## src/rtl/match_ctrl_if.sv

```systemverilog
// match_ctrl_if
//   Bundles the game-side signals of the match sequencer.
//   slave  : match_ctrl side (consumes tick/start/scores, drives controls)
//   master : game/testbench side
//   tick      game-tick enable, one clk wide
//   start     debounced start button level
//   score_p1  player 1 score (4 bit)
//   score_p2  player 2 score (4 bit)
//   serve     one-cycle ball launch pulse
//   run       ball in play
//   score_clr one-cycle score clear pulse
//   blank     scoreboard blank (blinks in OVER)
//   winner    00 none, 01 p1, 10 p2
//   state     current sequencer state code
interface match_ctrl_if;
  logic       tick;
  logic       start;
  logic [3:0] score_p1;
  logic [3:0] score_p2;
  logic       serve;
  logic       run;
  logic       score_clr;
  logic       blank;
  logic [1:0] winner;
  logic [2:0] state;

  modport slave (
    input  tick, start, score_p1, score_p2,
    output serve, run, score_clr, blank, winner, state
  );

  modport master (
    output tick, start, score_p1, score_p2,
    input  serve, run, score_clr, blank, winner, state
  );
endinterface

```

## src/rtl/match_ctrl.sv

```systemverilog
// match_ctrl
//   Match-level sequencer for the pong datapath: serve countdown, point
//   detection, post-point pause and winner/blink handling.
//   clk   system clock (12 MHz)
//   reset synchronous, active-high
//   bus   match_ctrl_if.slave (tick, start, scores in; controls out)
//
//   state  | meaning
//   -------+---------------------------------------------
//   IDLE   | waiting for first start edge
//   SERVE  | counting SERVE_TICKS before launching ball
//   RALLY  | ball in play, watching for score change
//   POINT  | pause of POINT_TICKS, then win check
//   OVER   | winner declared, scoreboard blinks
module match_ctrl #(
  parameter int SERVE_TICKS = 1000,
  parameter int POINT_TICKS = 500,
  parameter int WIN_SCORE   = 9,
  parameter int BLINK_TICKS = 250
) (
  input  logic         clk,
  input  logic         reset,
  match_ctrl_if.slave  bus
);

  typedef enum logic [2:0] {
    S_IDLE  = 3'd0,
    S_SERVE = 3'd1,
    S_RALLY = 3'd2,
    S_POINT = 3'd3,
    S_OVER  = 3'd4
  } state_t;

  localparam logic [15:0] SERVE_LD = 16'(SERVE_TICKS);
  localparam logic [15:0] POINT_LD = 16'(POINT_TICKS);
  localparam logic [15:0] BLINK_LD = 16'(BLINK_TICKS);
  localparam logic [3:0]  WIN      = 4'(WIN_SCORE);

  state_t      state_q, state_d;
  logic [15:0] cnt_q, cnt_d;
  logic        start_q;
  logic [3:0]  s1_q, s1_d;
  logic [3:0]  s2_q, s2_d;
  logic        serve_q, serve_d;
  logic        run_q, run_d;
  logic        score_clr_q, score_clr_d;
  logic        blank_q, blank_d;
  logic [1:0]  winner_q, winner_d;

  logic start_rise;
  logic tick_done;

  assign start_rise = bus.start & ~start_q;
  assign tick_done  = bus.tick && (cnt_q == 16'd1);

  always_comb begin
    state_d     = state_q;
    winner_d    = winner_q;
    blank_d     = 1'b0;
    score_clr_d = 1'b0;
    cnt_d       = (bus.tick && cnt_q != 16'd0) ? cnt_q - 16'd1 : cnt_q;
    // baseline freezes only while the ball is in play
    s1_d        = (state_q == S_RALLY) ? s1_q : bus.score_p1;
    s2_d        = (state_q == S_RALLY) ? s2_q : bus.score_p2;

    case (state_q)
      S_IDLE: begin
        if (start_rise) begin
          state_d     = S_SERVE;
          score_clr_d = 1'b1;
          winner_d    = 2'b00;
          cnt_d       = SERVE_LD;
        end
      end
      S_SERVE: begin
        if (tick_done) state_d = S_RALLY;
      end
      S_RALLY: begin
        // inequality so a 15->0 wrap still counts as a point
        if (bus.score_p1 != s1_q || bus.score_p2 != s2_q) begin
          state_d = S_POINT;
          cnt_d   = POINT_LD;
        end
      end
      S_POINT: begin
        if (tick_done) begin
          if (bus.score_p1 >= WIN) begin
            state_d  = S_OVER;
            winner_d = 2'b01;
            cnt_d    = BLINK_LD;
          end else if (bus.score_p2 >= WIN) begin
            state_d  = S_OVER;
            winner_d = 2'b10;
            cnt_d    = BLINK_LD;
          end else begin
            state_d = S_SERVE;
            cnt_d   = SERVE_LD;
          end
        end
      end
      S_OVER: begin
        blank_d = blank_q;
        // a restart takes priority over a coincident blink reload
        if (start_rise) begin
          state_d     = S_SERVE;
          score_clr_d = 1'b1;
          winner_d    = 2'b00;
          cnt_d       = SERVE_LD;
          blank_d     = 1'b0;
        end else if (tick_done) begin
          blank_d = ~blank_q;
          cnt_d   = BLINK_LD;
        end
      end
      default: state_d = S_IDLE;
    endcase

    run_d   = (state_d == S_RALLY);
    serve_d = (state_d == S_RALLY) && (state_q != S_RALLY);
  end

  always_ff @(posedge clk) begin
    if (reset) begin
      state_q     <= S_IDLE;
      cnt_q       <= 16'd0;
      start_q     <= 1'b0;
      s1_q        <= 4'd0;
      s2_q        <= 4'd0;
      serve_q     <= 1'b0;
      run_q       <= 1'b0;
      score_clr_q <= 1'b0;
      blank_q     <= 1'b0;
      winner_q    <= 2'b00;
    end else begin
      state_q     <= state_d;
      cnt_q       <= cnt_d;
      start_q     <= bus.start;
      s1_q        <= s1_d;
      s2_q        <= s2_d;
      serve_q     <= serve_d;
      run_q       <= run_d;
      score_clr_q <= score_clr_d;
      blank_q     <= blank_d;
      winner_q    <= winner_d;
    end
  end

  assign bus.state     = state_q;
  assign bus.serve     = serve_q;
  assign bus.run       = run_q;
  assign bus.score_clr = score_clr_q;
  assign bus.blank     = blank_q;
  assign bus.winner    = winner_q;

endmodule

```

## src/flat_wrapper.sv

```systemverilog
// flat-port wrapper written by rule: the top's interface ports become plain ports
module match_ctrl_flat 
#(
  parameter int SERVE_TICKS = 1000,
  parameter int POINT_TICKS = 500,
  parameter int WIN_SCORE   = 9,
  parameter int BLINK_TICKS = 250
)
  (clk, reset, bus_tick, bus_start, bus_score_p1, bus_score_p2, bus_serve, bus_run, bus_score_clr, bus_blank, bus_winner, bus_state);
  match_ctrl_if bus_i ();
  input  logic clk;
  input  logic reset;
  input wire logic [$bits(bus_i.tick)-1:0] bus_tick;
  input wire logic [$bits(bus_i.start)-1:0] bus_start;
  input wire logic [$bits(bus_i.score_p1)-1:0] bus_score_p1;
  input wire logic [$bits(bus_i.score_p2)-1:0] bus_score_p2;
  output wire logic [$bits(bus_i.serve)-1:0] bus_serve;
  output wire logic [$bits(bus_i.run)-1:0] bus_run;
  output wire logic [$bits(bus_i.score_clr)-1:0] bus_score_clr;
  output wire logic [$bits(bus_i.blank)-1:0] bus_blank;
  output wire logic [$bits(bus_i.winner)-1:0] bus_winner;
  output wire logic [$bits(bus_i.state)-1:0] bus_state;
  assign bus_i.tick = bus_tick;
  assign bus_i.start = bus_start;
  assign bus_i.score_p1 = bus_score_p1;
  assign bus_i.score_p2 = bus_score_p2;
  assign bus_serve = bus_i.serve;
  assign bus_run = bus_i.run;
  assign bus_score_clr = bus_i.score_clr;
  assign bus_blank = bus_i.blank;
  assign bus_winner = bus_i.winner;
  assign bus_state = bus_i.state;
  match_ctrl #(.SERVE_TICKS(SERVE_TICKS), .POINT_TICKS(POINT_TICKS), .WIN_SCORE(WIN_SCORE), .BLINK_TICKS(BLINK_TICKS)) u_core (.clk(clk), .reset(reset), .bus(bus_i));
endmodule
```

## config.mk

```make
export PLATFORM = asap7
export DESIGN_NAME = match_ctrl_flat
export DESIGN_NICKNAME = d
export VERILOG_FILES = /design/src/rtl/match_ctrl_if.sv /design/src/rtl/match_ctrl.sv /design/src/flat_wrapper.sv
export SDC_FILE = /design/constraint.sdc
export NUM_CORES = 1
export LEC_CHECK = 0
export ABC_AREA = 1
export CAP_MARGIN = 30
export CORE_ASPECT_RATIO = 1.1
export CORE_MARGIN = 1
export CORE_UTILIZATION = 65
export CORNER = TC
export DETAILED_ROUTE_END_ITERATION = 16
export DONT_BUFFER_PORTS = 1
export HOLD_SLACK_MARGIN = 3.0
export PLACE_DENSITY = 0.84
export SLEW_MARGIN = 5
export SYNTH_ARGS = -nofsm -noshare
export SYNTH_HDL_FRONTEND = slang
export SYNTH_SLANG_ARGS = --single-unit
```

## constraint.sdc

```tcl
# times in ps, capacitances in fF
create_clock -name clk -period 423 [get_ports clk]
set_input_delay 105.75 -clock clk [delete_from_list [all_inputs] [get_ports clk]]
set_output_delay 105.75 -clock clk [all_outputs]
set_load 1 [all_outputs]
```

==> impl_metrics.tcl, run 1 <==
set metrics [dict create \
    num_vias 1816 \
    r2r_cells 8 \
    tightest_slew_ps 129 \
    dp.cells 289 \
    layout.nets 256 \
    seq_power_share_pct 45.2 \
    r2r-start "u_core.cnt_q[8]" \
    fin_crit_ps 312 \
    totalNegativeSetupSlack_ps 0 \
    dp_slack_ps 105 \
    layout.cells.non_filler 297 \
    clkSinkCount 34 \
    htreeDepth 2 \
    die_y_um 9.21 \
    hold_path_depth 1 \
    peakVddDrop_mv 1.68 \
    synth_nets 252 \
    synth_area_sq_um 30.7 \
    cp-start-kind "flip-flop" \
    crit_top_cell "NOR2x2" \
    clkPwrFrac_pct 20.1 \
    numCtsBuffers 5 \
    grt_overflow 0 \
    synth-seq-area-share_pct 32.3 \
    clkSlewWorstSetupHoldPaths_ps 35 \
    holdWs_ps 38.1 \
    die-area_sq_um 78.8 \
    rsz0062_at_grt "no" \
    power.net_switching_mw 0.0924 \
    report.final.slew_viol_count 0 \
    fin_skew_ps 5.40 \
    synth_warnings 1 \
    m2Wirelength_um 166 \
    hpwl_um 354 \
    clockRootBuffer "BUFx2" \
    globalplace.congestion 0.509 \
    grt_usage_pct 7.40 \
    hold_viol_final 0 \
    arrival_ps 352 \
    cts_setup_buffers 0 \
    finalCritPeriodShare_pct 73.7 \
    setup_violations 0 \
    outcome "completed" \
    cts_hold_buffers 0 \
    m4RoutedLength_um 36 \
    ys_ff_latch 34 \
    reg2reg_slack_ps 111 \
    setup_ws_ps 111 \
    dr.pass1.iters 4 \
    p_comb_share_pct 34.6 \
    maxCapViolations 0 \
    worstPathCellList "NAND2x1 -> NOR2x2 -> NAND2x2 -> OAI21x1 -> NOR2x2 -> NAND2x2 -> XNOR2x2 -> NOR2x2" \
    portBuffers 0 \
    routed.top_layer "M5" \
    p_int_mw 0.160 \
    avgSynthCellArea_sq_um 0.128 \
    worstReg2RegEnd "u_core.cnt_q[11]" \
    hp-start "reset" \
    grt_pass1_vias 1783 \
    rows 26 \
    start_util_pct 67.5 \
    final_layout_size_suffix_gt1_share_pct 31.0 \
    syn_inst 240 \
    drt_wl_total_um 436 \
    worst_setup_path_end_kind "flip-flop" \
    core_area_sq_um 45.5 \
    cts_resized 0 \
    clk_latency_ps 53 \
    io-pin-count 21 \
    wl_m3_um 220 \
    n_antenna_cell 0 \
    synth_cell_types 28 \
    die_w_um 8.55 \
    wl_per_cell_um 1.47 \
    grt_max_degree 19 \
    via_per_inst 6.11 \
    switching_share_pct 36.6 \
    grt_pass1_wl_um 759 \
    cts_tree "done" \
    hold_end "u_core.cnt_q[9]" \
    slew_headroom_pct 59.5 \
    worstPathRequired_ps 463 \
    fmax_mhz 3210 \
    ant_nets 0 \
    critPathKind "reg2reg" \
    slowest_stage "DFFHQNx1" \
    critPathMaxFanout 8 \
    drt_iter0_markers 14 \
    min_path_type "in2reg" \
    clockBufferDepth 2 \
    power.leakage_nw 25.8 \
    area_growth_pct 6.03 \
    power_density_nw_per_um2 7760 \
    drc 0 \
    slowest_delay_ps 78 \
    fillers 226 \
]
## through the flow
stage          total power [mW]  util, %  instance area (sq um)
2_1_floorplan             0.201        -                   30.7
6_report                  0.253     71.6                   32.6
3_3_place_gp              0.206     70.2                   31.9
4_1_cts                   0.254     71.6                   32.6
3_5_place_dp              0.206     70.2                   31.9
5_1_grt                   0.261     71.6                   32.6
## kinds of logic after synthesis
kind of cell | Yosys count | share of synthesized area, %
AOI/OAI and AO/OA | 50 | 18.1
xor gates and xnor gates | 16 | 8.36
buffers and inverters | 40 | 6.70
DFF | 34 | 32.3
and+or+nand+nor | 100 | 34.5
## synth_stat cells, drive strengths merged
cell type | instances | area, sq um
OR4 | 1 | 0.102
OAI21 | 10 | 1.17
INV | 36 | 1.69
AND4 | 1 | 0.117
DFFHQN | 34 | 9.91
XOR2 | 4 | 0.642
NOR2 | 28 | 2.92
NOR3 | 5 | 0.802
OR3 | 1 | 0.0875
OR2 | 2 | 0.175
OA21 | 5 | 0.510
BUF | 4 | 0.365
NAND2 | 39 | 3.82
AO21 | 7 | 0.627
XNOR2 | 12 | 1.92
AND2 | 9 | 0.787
OA211 | 10 | 1.17
AND3 | 10 | 0.889
AOI21 | 18 | 2.10
NAND3 | 4 | 0.904
## sequential cells by signal, indices dropped and copies added (netlist names)
| register | cells |
|---|---|
| u_core.bus.score_clr | 1 |
| u_core.s1_q | 4 |
| u_core.cnt_q | 16 |
| u_core.start_q | 1 |
| u_core.bus.blank | 1 |
| u_core.bus.winner | 2 |
| u_core.bus.run | 1 |
| u_core.s2_q | 4 |
| u_core.bus.serve | 1 |
| u_core.bus.state | 3 |
## routing by layer
metal | global-route usage [%] | vias to the layer above
M4 | 3.27 | 16
M6 | 0 | 0
M1 | - | 769
M7 | 0 | -
M2 | 15.1 | 970
M5 | 2.31 | 0
M3 | 15.2 | 61
## layout make-up
| type | instances | area, sq um | share of cell area [%] |
|---|---|---|---|
| multi-input cells | 166 | 18.7 | 57.5 |
| flip-flops and latches | 34 | 9.91 | 30.5 |
| inverters | 36 | 1.69 | 5.19 |
| well taps | 52 | 1.52 | 4.66 |
| clock buffers | 5 | 0.365 | 1.12 |
| clock inverters | 3 | 0.248 | 0.761 |
| repair buffers | 1 | 0.0875 | 0.269 |
## how the worst max path moves through the flow
stage,from,to,slack [ps]
floorplan,bus_score_p1[2],u_core.cnt_q[10],124
global route,u_core.cnt_q[8],u_core.cnt_q[11],99
global placement,bus_score_p2[0],u_core.cnt_q[13],107
detailed placement,bus_score_p1[2],u_core.cnt_q[13],105
finish,u_core.cnt_q[8],u_core.cnt_q[11],111
CTS,u_core.cnt_q[8],u_core.cnt_q[11],110
## power by group through the flow
stage	Sequential, mW	Combinational [mW]	Clock (mW)
5_1_grt	0.115	0.0919	0.0542
6_report	0.114	0.0875	0.0508
2_1_floorplan	0.118	0.0830	0
3_5_place_dp	0.119	0.0876	0
4_1_cts	0.114	0.0879	0.0519
3_3_place_gp	0.118	0.0872	0
## critical path: cells and delay by family, from the launching register on
kind | cells | cell delay (ps)
simple gates | 6 | 126
xor+xnor | 1 | 41
compound gates | 1 | 49
flops | 1 | 78
## cells in the final DEF, fill, tap and decap left out, drive strengths merged
cell | netlist | final
AND3 | 10 | 10
OA21 | 5 | 5
OAI21 | 10 | 10
DFFHQN | 34 | 34
NOR3 | 5 | 5
OR3 | 1 | 1
INV | 36 | 39
BUF | 4 | 6
AND4 | 1 | 1
OR4 | 1 | 1
NAND3 | 4 | 4
OA211 | 10 | 10
NAND2 | 39 | 39
AND2 | 9 | 9
AO21 | 7 | 7
XNOR2 | 12 | 12
NOR2 | 28 | 28
OR2 | 2 | 2
AOI21 | 18 | 18
XOR2 | 4 | 4
Note: power is estimated with default switching activity, not from simulation.
==> inputs of run 2 (changes only) <==
Settings changed: CORE_UTILIZATION 65 to 63, PLACE_DENSITY 0.84 to 0.81.
Clock period 423 ps to 297 ps, I/O delays scaled along.
==> run 2 against run 1 <==
Net effect: clock-buffer cell count grew 1; via count grew 2.4%; flip-flop and latch count is the same; sequential power grew 40%; worst hold slack lost 28 ps; combinational power grew 61%; largest cell class unchanged; non-clock buffer count grew 14; critical path depth grew 1; maximum frequency grew 9.5%; die area grew 2.5%; first-iteration DRC count grew 64%; register-to-register slack lost 99 ps; largest power group unchanged.
==> impl_metrics.tcl, run 2 (same netlist as run 1, synthesis figures left out) <==
set metrics [dict create \
    layout.cells.non_filler 311 \
    clk_latency_ps 53 \
    grt_pass1_vias 1843 \
    reg_top3 "u_core.cnt_q x16, u_core.s1_q x4, u_core.s2_q x4" \
    hold_viol_final 0 \
    power.leakage_nw 28.0 \
    drt_wl_total_um 460 \
    tightest_slew_ps 130 \
    hold_path_depth 1 \
    grt_pass1_wl_um 792 \
    arrival_ps 324 \
    clockRootBuffer "BUFx2" \
    place_area_sq_um 33.0 \
    holdWs_ps 9.59 \
    grt_overflow 0 \
    layout.nets 270 \
    largest-register "u_core.cnt_q" \
    clockBufferDepth 2 \
    fin_crit_ps 285 \
    switching_share_pct 35.5 \
    fin_skew_ps 5.45 \
    core_area_sq_um 46.2 \
    finalCritPeriodShare_pct 95.9 \
    final_layout_size_suffix_gt1_share_pct 34.7 \
    hpwl_um 379 \
    cp-start-kind "flip-flop" \
    cts_tree "done" \
    worstPathRequired_ps 337 \
    setup_ws_ps 12.3 \
    critPathKind "reg2reg" \
    portBuffers 0 \
    rows 26 \
    outcome "completed" \
    dp.cells 301 \
    slew_headroom_pct 59.5 \
    num_vias 1859 \
    htreeDepth 2 \
    ant_nets 0 \
    die_w_um 8.66 \
    p_comb_share_pct 37.7 \
    wl_per_cell_um 1.48 \
    globalplace.congestion 0.508 \
    power_density_nw_per_um2 11100 \
    n_antenna_cell 0 \
    setup_violations 0 \
    seq_power_share_pct 42.7 \
    power_mw 0.374 \
    grt_usage_pct 7.69 \
    fillers 257 \
    dr.pass1.iters 3 \
    power.net_switching_mw 0.133 \
    totalNegativeSetupSlack_ps 0 \
    largest_reg_flops 16 \
    critPathMaxFanout 6 \
    report.final.slew_viol_count 0 \
    die_y_um 9.32 \
    design_area_sq_um 33.8 \
    clkPwrFrac_pct 19.6 \
    cts_hold_buffers 0 \
    drt_iter0_markers 23 \
    cts_resized 0 \
    p_int_mw 0.241 \
    maxCapViolations 0 \
    die-area_sq_um 80.7 \
    via_per_inst 5.98 \
    fmax_mhz 3510 \
    io-pin-count 21 \
    cts_setup_buffers 0 \
    start_util_pct 66.4 \
    dp_slack_ps 7.10 \
    rsz0062_at_grt "no" \
    r2r_cells 9 \
    final_common_cell "DFFHQNx1" \
    clkSlewWorstSetupHoldPaths_ps 32 \
    area_growth_pct 10.1 \
    numCtsBuffers 5 \
    final_cell_mix "34 x DFFHQNx1, 32 x NAND2x1, 31 x INVx1" \
    finish.utilization_pct 73.1 \
    worst_setup_path_end_kind "flip-flop" \
    clkSinkCount 34 \
    peakVddDrop_mv 2.78 \
    grt_max_degree 19 \
    drc 0 \
    min_path_type "in2reg" \
]
==> run 2: cell types whose count changed in the layout (fill, tap and decap cells not counted) <==
| cell | delta |
|---|---|
| BUFx4f | +1 |
| INVx5 | -1 |
| BUFx3 | +14 |
==> run 2: path summary, 6_finish.rpt <==
kind / from / to / slack (ps)
setup / recovery: u_core.cnt_q[4] / u_core.cnt_q[15] / 12
hold / removal: reset / u_core.cnt_q[5] / 10
setup reg to reg: u_core.cnt_q[4] / u_core.cnt_q[15] / 12
hold reg to reg: u_core.cnt_q[15] / u_core.cnt_q[15] / 67
==> run 2: power by group through the flow <==
stage | logic (mW) | clock network [mW] | registers, mW
2_1_floorplan | 0.118 | 0 | 0.167
3_3_place_gp | 0.138 | 0 | 0.166
4_1_cts | 0.140 | 0.0739 | 0.160
3_5_place_dp | 0.139 | 0 | 0.166
6_report | 0.141 | 0.0734 | 0.160
5_1_grt | 0.147 | 0.0777 | 0.160
==> run 2: area by class of cell <==
cell class | count | area, sq um | area share [%]
clock buffer | 6 | 0.481 | 1.42
clock inverter | 2 | 0.146 | 0.431
inverter | 36 | 1.69 | 5.00
multi-input combinational | 166 | 18.7 | 55.4
sequential | 34 | 9.91 | 29.3
tap | 52 | 1.52 | 4.49
timing repair buffer | 15 | 1.31 | 3.88
==> run 2: critical path, cell delays in order (launching register included) <==
cell and delay, ps:
DFFHQNx1 70, NAND2x2 17, NOR2x2 20, NAND2x1 16, OAI21x1 37, NOR2x2 33
NAND2x2 24, INVx2 11, AOI21x1 13, AND3x2 29
==> run 2: per-layer routing <==
metal  up-vias  wire (um)  global-route usage [%]
M1         797          -                       -
M2         975        168                    15.4
M3          71        236                    16.1
M4          16         38                    3.17
M5           0         16                    2.72
M6           0          0                       0
M7           -          0                       0
